[src/rtl/sha256_pkg.sv]
// Shared constants and FSM state type for the SHA-256 message padder.
package sha256_pkg;

   localparam int unsigned BLOCK_WORDS = 16;
   localparam int unsigned LEN_HI_IDX  = 14;
   localparam logic [7:0]  PAD_MARK    = 8'h80;
   localparam int unsigned LEN_W       = 64;

   typedef enum logic [2:0] {
      DATA   = 3'd0,
      MARK   = 3'd1,
      ZFILL  = 3'd2,
      ZPAD   = 3'd3,
      LEN_HI = 3'd4,
      LEN_LO = 3'd5
   } pad_state_t;

endpackage

[src/rtl/sha256_byte_merge.sv]
// Keeps the first k bytes of a big-endian half word, places the 0x80 marker in byte k
// and zeroes the rest; k=0 yields the bare marker word.
module sha256_byte_merge
   import sha256_pkg::*;
(
   input  logic [31:0] half,
   input  logic [1:0]  k,
   output logic [31:0] merged_c
);

   always_comb begin
      merged_c = '0;
      for (int b = 0; b < 4; b++) begin
         if (2'(b) < k) begin
            merged_c[31-8*b -: 8] = half[31-8*b -: 8];
         end else if (2'(b) == k) begin
            merged_c[31-8*b -: 8] = PAD_MARK;
         end
      end
   end

endmodule

[src/rtl/sha256_msg_padder.sv]
// Byte-stream to FIPS 180-4 padded 32-bit word stream for the SHA-256 core:
// data, 0x80 marker, zero fill and the 64-bit bit length, 16 words per block.
module sha256_msg_padder
   import sha256_pkg::*;
#(
   parameter int unsigned IN_BYTES = 4,
   parameter int unsigned NB_W     = $clog2(IN_BYTES)
)(
   input  logic                  clk,
   input  logic                  rst,
   input  logic [8*IN_BYTES-1:0] in_data,
   input  logic                  in_valid,
   output logic                  in_ready,
   input  logic                  in_last,
   input  logic [NB_W-1:0]       in_numbyte,
   output logic [31:0]           out_word,
   output logic                  out_valid,
   input  logic                  out_ready,
   output logic                  out_first,
   output logic                  out_blk_end,
   output logic                  out_msg_end
);

   localparam int unsigned IN_W  = 8 * IN_BYTES;
   localparam int unsigned CNT_W = 61;
   localparam bit          WIDE  = (IN_BYTES == 8);

   pad_state_t         state, state_nx;
   logic [3:0]         wcnt;
   logic [CNT_W-1:0]   byte_cnt;
   logic               rdy_q;
   logic               lo_pend;
   logic [31:0]        lo_word;
   logic               lo_last;
   logic [2:0]         lo_vb;

   logic               load_ok, acc, hi_last;
   logic [3:0]         nbytes, acc_bytes;
   logic [31:0]        hi_half, sel_word, merged_c;
   logic               sel_last;
   logic [2:0]         sel_vb;
   logic [LEN_W-1:0]   msg_len;
   logic               emit, emit_end, push_lo, clr;
   logic [31:0]        emit_word;

   // Marker landing in word 13 or earlier leaves room for the length in this block;
   // later markers need a zero-filled extra block.
   function automatic pad_state_t pad_next(input logic [3:0] w);
      if (w == 4'(LEN_HI_IDX)) begin
         return LEN_HI;
      end else if (w == 4'(LEN_HI_IDX + 1)) begin
         return ZFILL;
      end else begin
         return ZPAD;
      end
   endfunction

   assign load_ok   = !out_valid || out_ready;
   assign in_ready  = rdy_q && (state == DATA) && !lo_pend && load_ok;
   assign acc       = in_valid && in_ready;
   assign nbytes    = (in_numbyte == '0) ? 4'(IN_BYTES) : 4'(in_numbyte);
   assign acc_bytes = in_last ? nbytes : 4'(IN_BYTES);
   assign hi_half   = in_data[IN_W-1 -: 32];
   assign hi_last   = in_last && (nbytes <= 4'd4);
   assign msg_len   = {byte_cnt, 3'b000};

   // Pending low half takes priority over a fresh input word
   assign sel_word  = lo_pend ? lo_word : hi_half;
   assign sel_last  = lo_pend ? lo_last : hi_last;
   assign sel_vb    = lo_pend ? lo_vb : (hi_last ? nbytes[2:0] : 3'd4);

   sha256_byte_merge u_merge (
      .half     (sel_word),
      .k        (sel_vb[1:0]),
      .merged_c (merged_c)
   );

   always_ff @(posedge clk or posedge rst) begin
      if (rst) begin
         state <= DATA;
      end else begin
         state <= state_nx;
      end
   end

   // Next state and the word to load into the output register
   always_comb begin
      state_nx  = state;
      emit      = 1'b0;
      emit_word = '0;
      emit_end  = 1'b0;
      push_lo   = 1'b0;
      clr       = 1'b0;
      if (load_ok) begin
         if (lo_pend || acc) begin
            emit      = 1'b1;
            emit_word = sel_word;
            if (sel_last) begin
               if (sel_vb == 3'd4) begin
                  state_nx = MARK;
               end else begin
                  emit_word = merged_c;
                  state_nx  = pad_next(wcnt + 4'd1);
               end
            end
            push_lo = WIDE && acc && !hi_last;
         end else begin
            case (state)
               MARK: begin
                  emit      = 1'b1;
                  emit_word = {PAD_MARK, 24'h0};
                  state_nx  = pad_next(wcnt + 4'd1);
               end
               ZFILL: begin
                  emit = 1'b1;
                  if (wcnt == 4'(BLOCK_WORDS - 1)) state_nx = ZPAD;
               end
               ZPAD: begin
                  emit = 1'b1;
                  if (wcnt == 4'(LEN_HI_IDX - 1)) state_nx = LEN_HI;
               end
               LEN_HI: begin
                  emit      = 1'b1;
                  emit_word = msg_len[LEN_W-1:32];
                  state_nx  = LEN_LO;
               end
               LEN_LO: begin
                  emit      = 1'b1;
                  emit_word = msg_len[31:0];
                  emit_end  = 1'b1;
                  clr       = 1'b1;
                  state_nx  = DATA;
               end
               default: ;
            endcase
         end
      end
   end

   // Output register, counters and the pending low half
   always_ff @(posedge clk or posedge rst) begin
      if (rst) begin
         rdy_q       <= 1'b0;
         out_word    <= '0;
         out_valid   <= 1'b0;
         out_first   <= 1'b0;
         out_blk_end <= 1'b0;
         out_msg_end <= 1'b0;
         wcnt        <= '0;
         byte_cnt    <= '0;
         lo_pend     <= 1'b0;
         lo_word     <= '0;
         lo_last     <= 1'b0;
         lo_vb       <= '0;
      end else begin
         rdy_q <= 1'b1;
         if (emit) begin
            out_word    <= emit_word;
            out_valid   <= 1'b1;
            out_first   <= (wcnt == 4'd0);
            out_blk_end <= (wcnt == 4'(BLOCK_WORDS - 1));
            out_msg_end <= emit_end;
            wcnt        <= clr ? 4'd0 : wcnt + 4'd1;
         end else if (out_ready) begin
            out_valid   <= 1'b0;
            out_first   <= 1'b0;
            out_blk_end <= 1'b0;
            out_msg_end <= 1'b0;
         end
         if (clr) begin
            byte_cnt <= '0;
         end else if (acc) begin
            byte_cnt <= byte_cnt + CNT_W'(acc_bytes);
         end
         if (push_lo) begin
            lo_pend <= 1'b1;
            lo_word <= in_data[31:0];
            lo_last <= in_last;
            lo_vb   <= in_last ? 3'(nbytes - 4'd4) : 3'd4;
         end else if (emit && lo_pend) begin
            lo_pend <= 1'b0;
         end
      end
   end

endmodule

[config.mk]
export PLATFORM = ihp-sg13g2
export DESIGN_NAME = sha256_msg_padder
export DESIGN_NICKNAME = d
export VERILOG_FILES = /design/src/rtl/sha256_pkg.sv /design/src/rtl/sha256_byte_merge.sv /design/src/rtl/sha256_msg_padder.sv
export SDC_FILE = /design/constraint.sdc
export NUM_CORES = 1
export LEC_CHECK = 0
export CAP_MARGIN = 20
export CORE_ASPECT_RATIO = 0.75
export CORE_MARGIN = 20
export CORE_UTILIZATION = 63
export DETAILED_ROUTE_END_ITERATION = 12
export DONT_BUFFER_PORTS = 1
export GPL_ROUTABILITY_DRIVEN = 0
export GPL_TIMING_DRIVEN = 0
export PLACE_DENSITY_LB_ADDON = 0.2
export SKIP_CTS_REPAIR_TIMING = 1
export SLEW_MARGIN = 20
export SYNTH_ARGS = -nofsm -noshare
export SYNTH_HDL_FRONTEND = slang
export SYNTH_HIERARCHICAL = 1
export SYNTH_SLANG_ARGS = --single-unit
[constraint.sdc]
create_clock -name clk -period 3.3 [get_ports clk]
set_input_delay 0.495 -clock clk [delete_from_list [all_inputs] [get_ports clk]]
set_output_delay 0.495 -clock clk [all_outputs]
set_load 0.05 [all_outputs]
# [Yosys cells after proc, flatten, opt, wreduce, memory -nomap -nowiden]
# Cells that the tools add are included.
# W data, S select, Z words.
[totals] register_bits=105 elab_cells=83
[classes] addsub=2 eq_ne=16 mux=37 order_cmp=4 n_reduce_logical=15
[op_table] cell="$mux W32" count=4
[op_table] cell="$mux W61" count=2
[op_table] cell="$pmux W32 S3" count=1
[op_table] cell="$add A61 B3 Y61" count=1
[op_table] cell="$mux W8" count=7
[op_table] cell="$mux W3" count=9
[op_table] cell="$eq A4 B4 Y1 const B" count=4
[op_table] cell="$pmux W3 S5" count=1
[op_table] cell="$mux W1" count=12
[op_table] cell="$eq A3 B3 Y1 const B" count=3
[op_table] cell="$eq A3 B2 Y1 const B" count=2
[op_table] cell="$ne A3 B3 Y1 const B" count=2
[op_table] cell="$reduce_bool A6 Y1" count=1
[op_table] cell="$reduce_and A5 Y1" count=1
[op_table] cell="$reduce_or A5 Y1" count=1
[op_table] cell="$add A4 B1 Y4 const B" count=1
[op_table] cell="$eq A2 B2 Y1 const A" count=2
[op_table] cell="$logic_and A1 B1 Y1" count=4
[op_table] cell="$logic_not A2 Y1" count=2
[op_table] cell="$logic_not A4 Y1" count=1
[op_table] cell="$lt A1 B2 Y1 const A" count=2
[op_table] cell="$mux W4" count=1
[op_table] cell="$reduce_bool A2 Y1" count=2
[op_table] cell="$eq A3 B1 Y1 const B" count=1
[op_table] cell="other kinds (7)" count=7

# [Depth between registers and ports, before layout]
# Gate-level depths: netlist (run 1).
[logic_depth] depth_word=12 mapped_depth=9 depth_no_buf=6

# [Hierarchy]
# Netlist (run 1), hierarchy kept.
[by_module_without_submodules] mod="sha256_msg_padder" area_per_inst_um2=11289.8 cells_each=717 instances=1
[by_module_without_submodules] mod="sha256_byte_merge" area_per_inst_um2=375.6 cells_each=37 instances=1

# [Least setup slack after synthesis (run 1)]
# Ideal clock, no wire load.
[synth_path] path_type="input to register" from="input port in_numbyte[0]" to="register byte_cnt[32]" path_buffers=3 cell_stages=8 setup_slack_ps=1659 arrival_ps=1519 setup_ps=122 cell_sequence="o21ai_1 > buf_2 > a221oi_1 > buf_4 > or4_1 > buf_1 > nor4_1 > mux2_1"
[synth_via] elab_chain_cells=6
[synth_rtl] element="start: declaration" line="sha256_msg_padder.sv:15" rtl="input logic [NB_W-1:0] in_numbyte,"
[synth_rtl] element="$logic_not A2 Y1" line="sha256_msg_padder.sv:61" rtl="assign nbytes = (in_numbyte == '0) ? 4'(IN_BYTES) : 4'(in_numbyte);"
[synth_rtl] element="$mux W3 *" line="sha256_msg_padder.sv:61"
[synth_rtl] element="$mux W3 *" line="sha256_msg_padder.sv:62" rtl="assign acc_bytes = in_last ? nbytes : 4'(IN_BYTES);"
[synth_rtl] element="$add A61 B3 Y61 *" line="sha256_msg_padder.sv:173" rtl="byte_cnt <= byte_cnt + CNT_W'(acc_bytes);"
[synth_rtl] element="$mux W61 *" line="sha256_msg_padder.sv:172" rtl="end else if (acc) begin"
[synth_rtl] element="$mux W61 *" line="sha256_msg_padder.sv:170" rtl="if (clr) begin"
[synth_rtl] element="end signal: assignment" line="sha256_msg_padder.sv:173"
[synth_rtl] element="end: declaration" line="sha256_msg_padder.sv:30" rtl="logic [CNT_W-1:0] byte_cnt;"
# Every way passes the cells marked *; elsewhere a longest branch is shown, timed or not. The select of a mux whose other input is x is not followed.
# A chain may end at the register's enable or synchronous reset.

# [Worst setup path after layout (run 1)]
[layout_path] from="register out_valid" to="register wcnt[2]"
[layout_via] elab_chain_cells=7 word_cells_on_any_way=9 cone_classes="5 x mux; 4 x reduce/logical"
[layout_rtl] element="start: declaration" line="sha256_msg_padder.sv:17" rtl="output logic out_valid,"
[layout_rtl] element="start signal: assignment" line="sha256_msg_padder.sv:145" rtl="out_valid <= 1'b0;"
[layout_rtl] element="start signal: assignment" line="sha256_msg_padder.sv:159" rtl="out_valid <= 1'b1;"
[layout_rtl] element="start signal: assignment" line="sha256_msg_padder.sv:165" rtl="out_valid <= 1'b0;"
[layout_rtl] element="$logic_not A1 Y1 *" line="sha256_msg_padder.sv:58" rtl="assign load_ok = !out_valid || out_ready;"
[layout_rtl] element="$logic_or A1 B1 Y1 *" line="sha256_msg_padder.sv:58"
[layout_rtl] element="$logic_and A1 B1 Y1" line="sha256_msg_padder.sv:59" rtl="assign in_ready = rdy_q && (state == DATA) && !lo_pend && load_ok;"
[layout_rtl] element="$logic_and A1 B1 Y1" line="sha256_msg_padder.sv:60" rtl="assign acc = in_valid && in_ready;"
[layout_rtl] element="$mux W1" line="sha256_msg_padder.sv:95" rtl="if (lo_pend || acc) begin"
[layout_rtl] element="$mux W1" line="sha256_msg_padder.sv:94" rtl="if (load_ok) begin"
[layout_rtl] element="$mux W4" line="sha256_msg_padder.sv:163" rtl="wcnt <= clr ? 4'd0 : wcnt + 4'd1;"
[layout_rtl] element="end signal: assignment" line="sha256_msg_padder.sv:163"
[layout_rtl] element="end: declaration" line="sha256_msg_padder.sv:29" rtl="logic [3:0] wcnt;"
# Every way passes the cells marked *; elsewhere a longest branch is shown, timed or not.

==> qor_table.md, run 1 <==
| Group | Quantity | This run |
| --- | --- | --- |
| synth | Cell count after synthesis | 754 |
| synth | Synthesis-stage register bit count | 105 |
| pwr | VDD IR-drop max | 0.00645 V |
| floorplan | Die Footprint | 31100 sq um |
| cells and area | Proportion of layout cells with a drive suffix above 1 | 5.31% |
| route | Wire length on Metal2 | 12.7 mm |
| clock tree | CTS tree | built |
| timing | Max-fanout violation count | 1 |
| floorplan | Tapcell Cnt | 0 |
| floorplan | Die height | 158 microns |
| synth | Distinct cell type count of the synthesized netlist | 37 |
| min path | Kind of path behind the tightest hold check | reg -> reg |
| timing | Crit path setup slack, layout | 1.22 ns |
| route | Via count | 6156 |
| timing | Final worst path period need | 2.08 ns |
| clock tree | Htree depth | 4 |
| cells and area | Multi-input gate area | 5800 sq um |
| timing | Headroom to the max-slew limit | 84.0% |
| global route | Number of global-route vias before repair | 5840 |
| floorplan | Starting Density | 65.5% |
| clock tree | Clock net sink count | 105 |
| global route | Tot GR Track Use | 12.7% |
| cells and area | Fillcell total | 789 |
| clock tree | Clock Pin Slew Worst Setup and Hold Paths | 0.03 ns |
| worst setup path | Required @ worst endpoint | 3.47 ns |
| global route | Initial antenna violation count | 0 |
| clock tree | Clock root buffer master | sg13g2_buf_8 |
| placement | Worst slack at placement | 1.18 ns |
| outcome | Status | finished with violations |
| cells and area | NumNets Final | 881 |
| global route | Pin count of the biggest net entering global routing | 17 |
| timing | Least-Margin Pin Slew | 0.400 ns |
| worst setup path | Critical Path AT | 2.25 ns |
| pwr | PD cells | 293 nW/um^2 |
| route | Total Routed Length | 29.3 mm |
| worst setup path | Worst-path maximum fanout | 8 |
| route | DRC marker count from the first detailed-route iteration | 478 |
| synth | Mean cell area of the mapped netlist | 15.5 sq um |
| clock tree | Maximum count of clock buffers along a single path | 2 |
| route | Drt via density | 7.27 |
| cells and area | Growth of design area from synthesis to finish | 11.0% |
| floorplan | Core Area | 17800 sq um |
| job | Max capacitance violation total | 0 |
| synth | Synth warnings | 4 |
| floorplan | Die X | 197 microns |
| timing | Setup-failing EPs final | 0 |
| timing | Post-Route Skew | 0.00893 ns |
| cells and area | Most frequent cells in the layout | sg13g2_buf_1, sg13g2_dfrbpq_1, sg13g2_nand2_1 |
| timing | Final number of max-transition violations | 0 |
| timing | Sum of negative setup slack | 0 ns |
| synth | Synthesized cell area | 11700 sq um |
| route | Number of DRC violations after detailed routing | 0 |
| floorplan | Rows | 30 |
| synth | Sequential share of the synthesized area | 44.1% |
| worst setup path | Kind of start point of the critical path | flop |
| clock tree | Number of buffers inserted during clock tree synthesis | 17 |
| timing | Post-route fraction of the period consumed by the critical path | 63.0% |
| cells and area | Reg area | 5140 sq um |
| cells and area | Antenna fix cells | 0 |
| cells and area | Most common library cell in the layout ignoring fill and taps | sg13g2_buf_1 |
| timing | Hold violation count in the final report | 0 |
| route | Metal4 wire length | 2.24 mm |
| worst setup path | Endpoint kind of the worst setup timing path | flop |
| pwr | Leakage power of the design | 385 nW |
| route | Metal3 routed wirelength | 14.2 mm |
| worst setup path | Critical path type | reg -> reg |
| global route | GR Overflow Total | 0 |
| timing | FMAX | 481 MHz |
| outcome | Violated checks | max-fanout violations |
| route | Number of optimization iterations in the first detailed-route pass | 5 |
| clock tree | Clock latency of the later-clocked register in the worst-skew pair | 0.30 ns |
| placement | DPL Wire Length | 23.1 mm |
| timing | Setup repair after global routing missed its margin | false |
| floorplan | Number of ports placed on the die boundary | 76 |
| placement | Count of input and output buffers | 0 |
| route | Average routed wire per standard cell | 34.5 microns |
| global route | Global-route wire length before repair | 43.6 mm |
| route | Number of nets with antenna violations after routing | 0 |
critical path: stages (launching register included):
cell and delay, ns:
sg13g2_dfrbpq_1 0.31, sg13g2_nor2b_1 0.18, sg13g2_nor2_1 0.11, sg13g2_buf_1 0.15, sg13g2_buf_1 0.20, sg13g2_buf_1 0.16
sg13g2_buf_1 0.27, sg13g2_buf_1 0.21, sg13g2_buf_1 0.27, sg13g2_nor2_1 0.10
cell families (layout without fill, tap and decap cells):
group | Yosys count | after routing | synth area share (%)
AO/OA/AOI/OAI | 103 | 103 | 8.75
XOR/XNOR | 13 | 13 | 1.62
buffers and inverters | 88 | 175 | 6.08
flip-flops | 105 | 105 | 44.1
multiplexers | 59 | 59 | 9.19
other | 2 | 8 | 0.124
AND/OR/NAND/NOR | 384 | 384 | 30.1
worst paths after layout:
| kind | cells after the start | slack [ns] | end | from |
|---|---|---|---|---|
| worst min-delay path | 2 | 0.33 | byte_cnt[60] | byte_cnt[60] |
| max in group asynchronous | 5 | 1.99 | out_word[15] | rst |
| worst max register to register | 9 | 1.22 | wcnt[2] | out_valid |
| worst min register to register | 2 | 0.33 | byte_cnt[60] | byte_cnt[60] |
| min in group asynchronous | 3 | 0.69 | byte_cnt[43] | rst |
| worst max-delay path | 9 | 1.22 | wcnt[2] | out_valid |
area by class of cell:
type	instances	share of cell area, %
multi-input cells	559	44.8
tie cells	8	0.448
inverters	24	1.01
repair buffers	63	3.53
plain buffers	64	4.47
clock inverters	7	0.294
flip-flops and latches	105	39.7
clock buffers	17	5.78
sequential cells by signal, summed over array words and instances (netlist names):
| name | count |
|---|---|
| out_valid | 1 |
| out_word | 32 |
| rdy_q | 1 |
| out_msg_end | 1 |
| wcnt | 4 |
| out_first | 1 |
| state | 3 |
| out_blk_end | 1 |
| byte_cnt | 61 |
per-layer routing:
metal / part of all wire (%) / up-vias / GRT usage (%)
Metal1: - / 2887 / -
Metal2: 44 / 2840 / 30.2
Metal3: 48 / 410 / 21.5
Metal4: 7.6 / 19 / 0.311
Metal5: 0.43 / - / 0
synth_stat cells:
cell	number	area, sq um
sg13g2_buf_8	1	23.6
sg13g2_nand2b_1	9	81.6
sg13g2_mux2_1	58	1050
sg13g2_xnor2_1	9	131
sg13g2_nor4_2	3	65.3
sg13g2_nand4_1	25	272
sg13g2_or2_1	4	36.3
sg13g2_dfrbpq_1	105	5140
sg13g2_tielo	1	7.26
sg13g2_and3_1	7	88.9
sg13g2_or4_1	12	174
sg13g2_nor3_1	14	127
sg13g2_and4_1	5	72.6
sg13g2_nand3b_1	3	38.1
sg13g2_nand2_1	92	668
sg13g2_nor2_2	1	10.9
sg13g2_nand3_1	59	535
sg13g2_tiehi	1	7.26
sg13g2_a22oi_1	32	347
sg13g2_o21ai_1	35	318
sg13g2_inv_1	24	131
sg13g2_nor3_2	2	32.7
sg13g2_a221oi_1	2	29.0
sg13g2_nor4_1	13	142
sg13g2_a21o_1	5	63.5
sg13g2_and2_1	52	472
sg13g2_or3_1	12	152
sg13g2_nor2_1	55	399
sg13g2_buf_1	44	319
sg13g2_and3_2	1	12.7
sg13g2_xor2_1	4	58.1
sg13g2_mux2_2	1	20.0
sg13g2_nor2b_1	15	136
sg13g2_buf_16	1	45.4
sg13g2_buf_4	5	72.6
sg13g2_buf_2	13	118
sg13g2_a21oi_1	29	263
per-stage QoR:
| step | instance area (sq um) | util, % | total power [mW] | hold slack, ns | cells |
|---|---|---|---|---|---|
| floorplan | 11700 | - | 2.47 | 0.282 | 760 |
| global placement | 11700 | 65.8 | 2.60 | 0.306 | 760 |
| detailed placement | 12200 | 68.4 | 2.67 | 0.327 | 823 |
| CTS | 13000 | 72.8 | 3.78 | 0.339 | 847 |
| global route | 13000 | 72.8 | 3.90 | 0.364 | 847 |
| finish | 13000 | 72.8 | 3.79 | 0.333 | 847 |
where the power goes:
group          switching (mW)  internal (mW)
logic                   0.385          0.259
clock network           0.387          0.733
registers               0.150           1.88
(Power assumes the default switching activity.)
==> run 2: changes to the inputs <==
- ABC_AREA: default -> 1
- CORE_UTILIZATION: 63 -> 57
- clock period: 3.3 -> 1.8 ns (I/O delays scaled with it)
==> run 2 against run 1 <==
Against the previous run:
- the flow finishes with violations (max-fanout violations, negative setup slack)
- flip-flop and latch count unchanged
- synthesized cell count grew 6.8%
- sequential share of layout area up 0.17 points
==> qor_table.md, run 2 <==
| Group | Quantity | This run | vs previous |
| --- | --- | --- | --- |
| outcome | Status | finished with violations |  |
| outcome | Violated checks | max-fanout violations, negative setup slack |  |
| floorplan | Rows | 31 | +3.3% |
| placement | Standard cell area after detailed placement | 11500 sq um | -5.8% |
| timing | Final-layout worst hold slack | 0.120 ns | -0.214 ns |
| timing | FMAX | 527 MHz | +9.5% |
| clock tree | Clock Pin Slew Worst Setup and Hold Paths | 0.03 ns | about the same |
| cells and area | Growth of design area from synthesis to finish | 16.8% |  |
| pwr | PD cells | 402 nW/um^2 | +37% |
| clock tree | Maximum count of clock buffers along a single path | 2 | unchanged |
| pwr | Switch share | 14.6% | -9.7 points |
| synth | Sequential share of the synthesized area | 46.6% | +2.5 points |
| worst setup path | Required @ worst endpoint | 1.98 ns | -1.49 ns |
| clock tree | Clock root buffer master | sg13g2_buf_8 |  |
| timing | Post-route fraction of the period consumed by the critical path | 105% | +42 points |
| route | Metal3 routed wirelength | 13.8 mm | -2.4% |
| pwr | Power share of the clock group | 39.3% | +9.8 points |
| route | DRC marker count from the first detailed-route iteration | 523 | +9.4% |
| route | Average routed wire per standard cell | 31.2 microns | -9.8% |
| cells and area | Fin area | 12900 sq um | -0.35% |
| timing | Setup repair after global routing missed its margin | true |  |
| route | Number of nets with antenna violations after routing | 0 | unchanged |
| timing | Post-Route Skew | 0.00650 ns | -0.00243 ns |
| global route | GRT Max-Usage Layer | Metal2 |  |
| floorplan | Starting Density | 58.8% | -6.7 points |
| clock tree | Htree depth | 4 | unchanged |
| floorplan | Die X | 201 microns | +1.8% |
| placement | Placed insts | 861 | +4.6% |
| cells and area | Multi-input gate area | 5120 sq um | -12% |
| cells and area | Most frequent cells in the layout | sg13g2_inv_1, sg13g2_nand2_1, sg13g2_dfrbpq_1 |  |
| global route | Tot GR Track Use | 11.5% | -1.2 points |
| cells and area | Antenna fix cells | 0 | unchanged |
| synth | Cell count after synthesis | 805 | +6.8% |
| synth | Fraction of synthesized cell area taken by the top area cell type | 46.6% | +2.5 points |
| timing | Max-fanout violation count | 1 | unchanged |
| worst setup path | Endpoint kind of the worst setup timing path | flop |  |
| cells and area | Proportion of layout cells with a drive suffix above 1 | 12.9% | +7.6 points |
| placement | DPL Wire Length | 22.3 mm | -3.4% |
| synth | Mean cell area of the mapped netlist | 13.7 sq um | -11% |
| global route | Metal3 track demand over resource | 19.7% | -1.8 points |
| timing | Sum of negative setup slack | -0.506 ns | -0.506 ns |
| route | Drt via density | 6.97 | -4.0% |
| global route | Global-route wire length before repair | 41.8 mm | -4.3% |
| cells and area | Reg area | 5150 sq um | about the same |
| cells and area | NumNets Final | 964 | +9.4% |
| floorplan | Die Footprint | 32200 sq um | +3.6% |
| timing | Final worst path period need | 1.90 ns | -0.180 ns |
| global route | GR Overflow Total | 0 | unchanged |
| global route | Number of global-route vias before repair | 5932 | +1.6% |
| pwr | Leakage power of the design | 436 nW | +13% |
| placement | Count of input and output buffers | 0 | unchanged |
| clock tree | Number of buffers inserted during clock tree synthesis | 17 | unchanged |
| timing | Hold violation count in the final report | 0 | unchanged |
| route | Via count | 6486 | +5.4% |
| pwr | Final Power | 5.19 mW | +37% |
| route | Wire length on Metal2 | 12.9 mm | +1.5% |
| worst setup path | Kind of start point of the critical path | flop |  |
| cells and area | Max reg flops | 61 | unchanged |
| clock tree | CTS tree | built |  |
| global route | Metal4 capacity usage during global routing | 0.477% | +0.17 points |
| route | Number of optimization iterations in the first detailed-route pass | 4 | -1 |
| cells and area | Top flop regs | byte_cnt x61, out_word x32, wcnt x4 |  |
| pwr | Cell-internal power | 4.43 mW | +54% |
| route | Number of DRC violations after detailed routing | 0 | unchanged |
| worst setup path | Worst-path maximum fanout | 6 | -2 |
| pwr | Net load switching power | 0.755 mW | -18% |
| floorplan | Tapcell Cnt | 0 | unchanged |
| cells and area | Reg with most FFs | byte_cnt |  |
| cells and area | Count of non-filler cells in the finished layout | 930 | +9.8% |
| worst setup path | Critical Path AT | 2.08 ns | -0.17 ns |
| cells and area | Fillcell total | 933 | +18% |
| min path | Kind of path behind the tightest hold check | in -> reg |  |
| synth | Cell types with the highest counts after synthesis | sg13g2_nand2_1, sg13g2_inv_1, sg13g2_dfrbpq_1 |  |
| synth | Cell types occupying the most area after synthesis | sg13g2_dfrbpq_1, sg13g2_nand2_1, sg13g2_a21oi_1 |  |
| timing | Headroom to the max-slew limit | 88.7% | +4.6 points |
| route | Metal4 wire length | 2.19 mm | -2.0% |
| worst setup path | Critical path type | reg -> reg |  |
| synth | Cell accounting for the most synthesized area | sg13g2_dfrbpq_1 |  |
| synth | Synthesis-stage register bit count | 105 | unchanged |
| route | Total Routed Length | 29.0 mm | -0.97% |
| cells and area | Finished Core Util | 68.7% | -4.1 points |
| synth | Synthesized cell area | 11000 sq um | -5.3% |
| placement | Worst slack at placement | -0.746 ns | -1.92 ns |
| timing | Final number of max-transition violations | 0 | unchanged |
| clock tree | Clock net sink count | 105 | unchanged |
| pwr | Part of the power in combinational logic | 1.6% | -15 points |
| clock tree | Clock latency of the later-clocked register in the worst-skew pair | 0.30 ns | about the same |
| floorplan | Number of ports placed on the die boundary | 76 | unchanged |
| global route | Pin count of the biggest net entering global routing | 17 | unchanged |
| pwr | VDD IR-drop max | 0.00881 V | +37% |
| floorplan | Die height | 161 microns | +1.7% |
| floorplan | Core Area | 18800 sq um | +5.5% |
| timing | Least-Margin Pin Slew | 0.284 ns | -0.116 ns |
| timing | Crit path setup slack, layout | -0.0972 ns | -1.32 ns |
| synth | Most common cell in the netlist | sg13g2_nand2_1 |  |
| synth | Most frequently used flop master after synthesis | sg13g2_dfrbpq_1 |  |
| synth | Distinct cell type count of the synthesized netlist | 32 | -14% |
| global route | Initial antenna violation count | 0 | unchanged |
| synth | Synth warnings | 4 | unchanged |
| job | Max capacitance violation total | 0 | unchanged |
| pwr | Share of power burned in registers | 59.1% | +5.6 points |
| global route | Metal2 track demand over resource in global routing | 26.4% | -3.8 points |
| timing | Setup-failing EPs final | 16 | +16 |
-- run 2: worst paths after layout --
path	startpoint	end	slack, ns	cells past startpoint
max in group asynchronous	rst	out_word[22]	0.63	6
hold / removal	in_data[13]	out_word[13]	0.12	2
hold reg to reg	byte_cnt[44]	byte_cnt[44]	0.30	2
setup / recovery	byte_cnt[0]	byte_cnt[58]	-0.1	12
min in group asynchronous	rst	byte_cnt[3]	0.48	3
setup reg to reg	byte_cnt[0]	byte_cnt[58]	-0.1	12
-- run 2: worst max-delay path: stages (launching register included) --
cell and delay [ns]:
sg13g2_dfrbpq_2 0.19, sg13g2_nand3_1 0.13, sg13g2_o21ai_1 0.17, sg13g2_nand2_2 0.09
sg13g2_nand2_2 0.08, sg13g2_nand4_1 0.13, sg13g2_buf_4 0.11, sg13g2_nor3_2 0.14
sg13g2_nand4_1 0.25, sg13g2_nor3_2 0.22, sg13g2_nand3_1 0.13, sg13g2_nand2_1 0.08
sg13g2_nor2b_2 0.04
-- run 2: kinds of logic (layout without fill, tap and decap cells) --
kind of cell / after synthesis / after routing / share of synthesized area (%)
buffers and inverters: 152 / 271 / 8.75
other: 2 / 8 / 0.131
XOR/XNOR: 2 / 2 / 0.263
AO/OA/AOI/OAI: 172 / 172 / 15.7
flip-flops: 105 / 105 / 46.6
AND/OR/NAND/NOR: 372 / 372 / 28.6
-- run 2: per-layer routing --
metal,vias to the layer above,share of wire (%)
Metal2,3040,45
Metal1,3018,-
Metal4,8,7.6
Metal3,420,48
Metal5,-,0.12
-- run 2: area by class of cell --
| cell class | instances | area share [%] |
|---|---|---|
| timing repair buffer | 96 | 6.20 |
| clock inverter | 7 | 0.295 |
| buffer | 39 | 2.84 |
| inverter | 112 | 4.89 |
| multi-input combinational | 546 | 39.6 |
| clock buffer | 17 | 5.80 |
| sequential | 105 | 39.9 |
| tie | 8 | 0.450 |
-- run 2: power by group through the flow --
stage	Clock (mW)	Combinational, mW	Sequential (mW)
after floorplan	0	0.0552	3.10
after global placement	0	0.0667	3.10
after detailed placement	0	0.0806	3.09
after CTS	2.05	0.0812	3.06
after global routing	2.14	0.0919	3.06
final	2.04	0.0852	3.06
==> run 3: changes to the inputs <==
- ABC_AREA: 1 -> 0
- SKIP_LAST_GASP: default -> 1
==> run 3 against run 2 <==
Against the previous run:
- the run ends with max-fanout violations unresolved
- total power grew 34%
- clock skew up 0.0048 ns
- die area increased by 4.3%
- sequential share of layout area decreased by 0.47 points
- setup slack improved by 0.16 ns
==> qor_table.md, run 3 (same netlist as run 1, synthesis figures left out) <==
| Group | Quantity | This run | vs previous |
| --- | --- | --- | --- |
| worst setup path | Endpoint kind of the worst setup timing path | flop |  |
| floorplan | Die Footprint | 33600 sq um | +4.3% |
| timing | Setup-failing EPs final | 0 | -16 |
| clock tree | Htree depth | 4 | unchanged |
| cells and area | Reg with most FFs | byte_cnt |  |
| global route | Pin count of the biggest net entering global routing | 17 | unchanged |
| global route | Global-route wire length before repair | 43.5 mm | +4.3% |
| worst setup path | Cell Chain, Critical Path | and4_1 > nand4_1 > or4_1 > buf_2 > buf_2 > buf_2 > buf_2 > or4_1 > o21ai_1 |  |
| timing | Least-Margin Pin Slew | 0.426 ns | +0.142 ns |
| route | Via count | 6217 | -4.1% |
| clock tree | Clock Pin Slew Worst Setup and Hold Paths | 0.03 ns | about the same |
| clock tree | Clock net sink count | 105 | unchanged |
| timing | Crit path setup slack, layout | 0.0602 ns | +0.157 ns |
| worst setup path | Required @ worst endpoint | 1.97 ns | about the same |
| floorplan | Die height | 164 microns | +2.1% |
| cells and area | Most common library cell in the layout ignoring fill and taps | sg13g2_dfrbpq_1 |  |
| min path | Number of stages on the worst hold path | 3 | +1 |
| placement | Count of input and output buffers | 0 | unchanged |
| worst setup path | Worst path most repeated cell | sg13g2_buf_2 |  |
| timing | Hold violation count in the final report | 0 | unchanged |
| timing | Headroom to the max-slew limit | 83.0% | -5.7 points |
| worst setup path | Peak per-stage delay on the critical path | 0.24 ns | about the same |
| worst setup path | Kind of start point of the critical path | flop |  |
| worst setup path | Capture point of the worst reg-to-reg path | byte_cnt[49] |  |
| min path | Kind of path behind the tightest hold check | in -> reg |  |
| clock tree | Clock latency of the later-clocked register in the worst-skew pair | 0.31 ns | about the same |
| worst setup path | Critical path type | reg -> reg |  |
| pwr | PD cells | 533 nW/um^2 | +33% |
| outcome | Violated checks | max-fanout violations |  |
| worst setup path | Launch instance of the worst register-to-register path | byte_cnt[29] |  |
| timing | Final number of max-transition violations | 0 | unchanged |
| floorplan | Tapcell Cnt | 0 | unchanged |
| clock tree | Clock root buffer master | sg13g2_buf_8 |  |
| cells and area | Antenna fix cells | 0 | unchanged |
| cells and area | Fillcell total | 963 | +3.2% |
| global route | GR Overflow Total | 0 | unchanged |
| cells and area | Max reg flops | 61 | unchanged |
| pwr | Leakage power of the design | 506 nW | +16% |
| worst setup path | Worst-path maximum fanout | 8 | +2 |
| timing | FMAX | 575 MHz | +9.0% |
| route | Number of optimization iterations in the first detailed-route pass | 5 | +1 |
| cells and area | Growth of design area from synthesis to finish | 12.1% |  |
| worst setup path | Crit. Startpoint | byte_cnt[29] |  |
| placement | Worst slack at placement | -0.380 ns | +0.366 ns |
| floorplan | Number of ports placed on the die boundary | 76 | unchanged |
| floorplan | Starting Density | 58.6% | -0.24 points |
| outcome | Status | finished with violations |  |
| cells and area | Proportion of layout cells with a drive suffix above 1 | 9.04% | -3.9 points |
| min path | Source of the worst hold timing path | out_ready |  |
| placement | DPL Wire Length | 23.5 mm | +5.4% |
| floorplan | Die X | 205 microns | +2.2% |
| route | Number of nets with antenna violations after routing | 0 | unchanged |
| timing | Final worst path period need | 1.74 ns | -0.157 ns |
| worst setup path | Cell count of the worst reg-to-reg path | 9 | -3 |
| route | Drt via density | 7.30 | +4.6% |
| cells and area | Top flop regs | byte_cnt x61, out_word x32, wcnt x4 |  |
| clock tree | Number of buffers inserted during clock tree synthesis | 17 | unchanged |
| floorplan | Rows | 32 | +3.2% |
| clock tree | CTS tree | built |  |
| cells and area | Most frequent cells in the layout | sg13g2_dfrbpq_1, sg13g2_nand2_1, sg13g2_buf_1 |  |
| route | Total Routed Length | 29.6 mm | +2.2% |
| route | DRC marker count from the first detailed-route iteration | 546 | +4.4% |
| worst setup path | Slowest CP cell | sg13g2_dfrbpq_1 |  |
| global route | Number of global-route vias before repair | 5828 | -1.8% |
| clock tree | Maximum count of clock buffers along a single path | 2 | unchanged |
| timing | Post-Route Skew | 0.0113 ns | +0.00485 ns |
| cells and area | NumNets Final | 886 | -8.1% |
| floorplan | Core Area | 19900 sq um | +6.0% |
| pwr | VDD IR-drop max | 0.0135 V | +54% |
| worst setup path | Critical Path AT | 1.91 ns | -0.17 ns |
| min path | Hold-critical path endpoint | out_first |  |
| route | Number of DRC violations after detailed routing | 0 | unchanged |
| timing | Post-route fraction of the period consumed by the critical path | 96.7% | -8.7 points |
| pwr | Final Power | 6.97 mW | +34% |
| global route | Initial antenna violation count | 0 | unchanged |
| cells and area | Count of non-filler cells in the finished layout | 852 | -8.4% |
| route | Average routed wire per standard cell | 34.8 microns | +12% |
| placement | Placed insts | 823 | -4.4% |
| job | Max capacitance violation total | 0 | unchanged |
| worst setup path | Setup slack of the worst register-to-register path | 0.06 ns | +0.16 ns |
| timing | Max-fanout violation count | 1 | unchanged |
| global route | Tot GR Track Use | 11.7% | +0.17 points |
[run 3: cell count changes in the layout (fill, tap and decap cells not counted), moves of 14 or more]
cell | previous run | this run
sg13g2_inv_1 | 109 | 30
sg13g2_mux2_1 | 0 | 58
sg13g2_a21oi_1 | 78 | 29
sg13g2_and2_1 | 8 | 52
sg13g2_nand3_1 | 21 | 59
sg13g2_nor3_1 | 45 | 13
sg13g2_nor2_1 | 84 | 55
sg13g2_a221oi_1 | 28 | 2
sg13g2_a22oi_1 | 10 | 32
sg13g2_nand2_1 | 109 | 92
sg13g2_nor3_2 | 19 | 3
sg13g2_o21ai_1 | 50 | 35
sg13g2_nand2_2 | 14 | 0
[run 3: worst max-delay path: cells and delay by family, from the launching register on]
family                 cells  cell delay, ns
buffers and inverters      4            0.44
AOI/OAI and AO/OA          1            0.05
and+or+nand+nor            4            0.87
DFF                        1            0.24
[run 3: worst max path at each step]
stage,end,depth (start not counted)
2_1_floorplan,byte_cnt[32],8
3_3_place_gp,out_word[21],1
3_5_place_dp,byte_cnt[4],11
4_1_cts,byte_cnt[3],11
5_1_grt,byte_cnt[49],10
6_report,byte_cnt[49],9
[run 3: final cells by class]
type / instances / area, sq um / area share (%)
buffer: 64 / 586 / 4.48
tie: 8 / 58.1 / 0.444
inverter: 24 / 132 / 1.01
multi-input combinational: 559 / 5810 / 44.4
clock buffer: 17 / 749 / 5.73
sequential: 105 / 5150 / 39.4
timing repair buffer: 68 / 555 / 4.24
clock inverter: 7 / 38.1 / 0.291
[run 3: metrics by stage]
step / area, sq um / TNS (ns) / utilization, % / hold WS, ns
final: 13100 / 0 / 65.7 / 0.157
after global routing: 13100 / -0.00134 / 65.7 / 0.129
after CTS: 13000 / -8.96 / 65.1 / 0.135
after detailed placement: 12200 / -7.92 / 61.1 / 0.314
after global placement: 11700 / 0 / 58.8 / 0.306
after floorplan: 11700 / 0 / - / 0.282
[run 3: layer usage]
layer | global-route usage, % | wire (microns) | vias to the layer above
Metal1 | - | - | 2900
Metal3 | 19.8 | 14200 | 407
Metal5 | 0 | 34 | -
Metal2 | 27.7 | 13000 | 2904
Metal4 | 0.189 | 2310 | 6
[run 3: where the power goes]
group	switching [mW]	internal, mW
Sequential	0.271	3.45
Clock	0.699	1.34
Combinational	0.700	0.509
Total	1.67	5.30
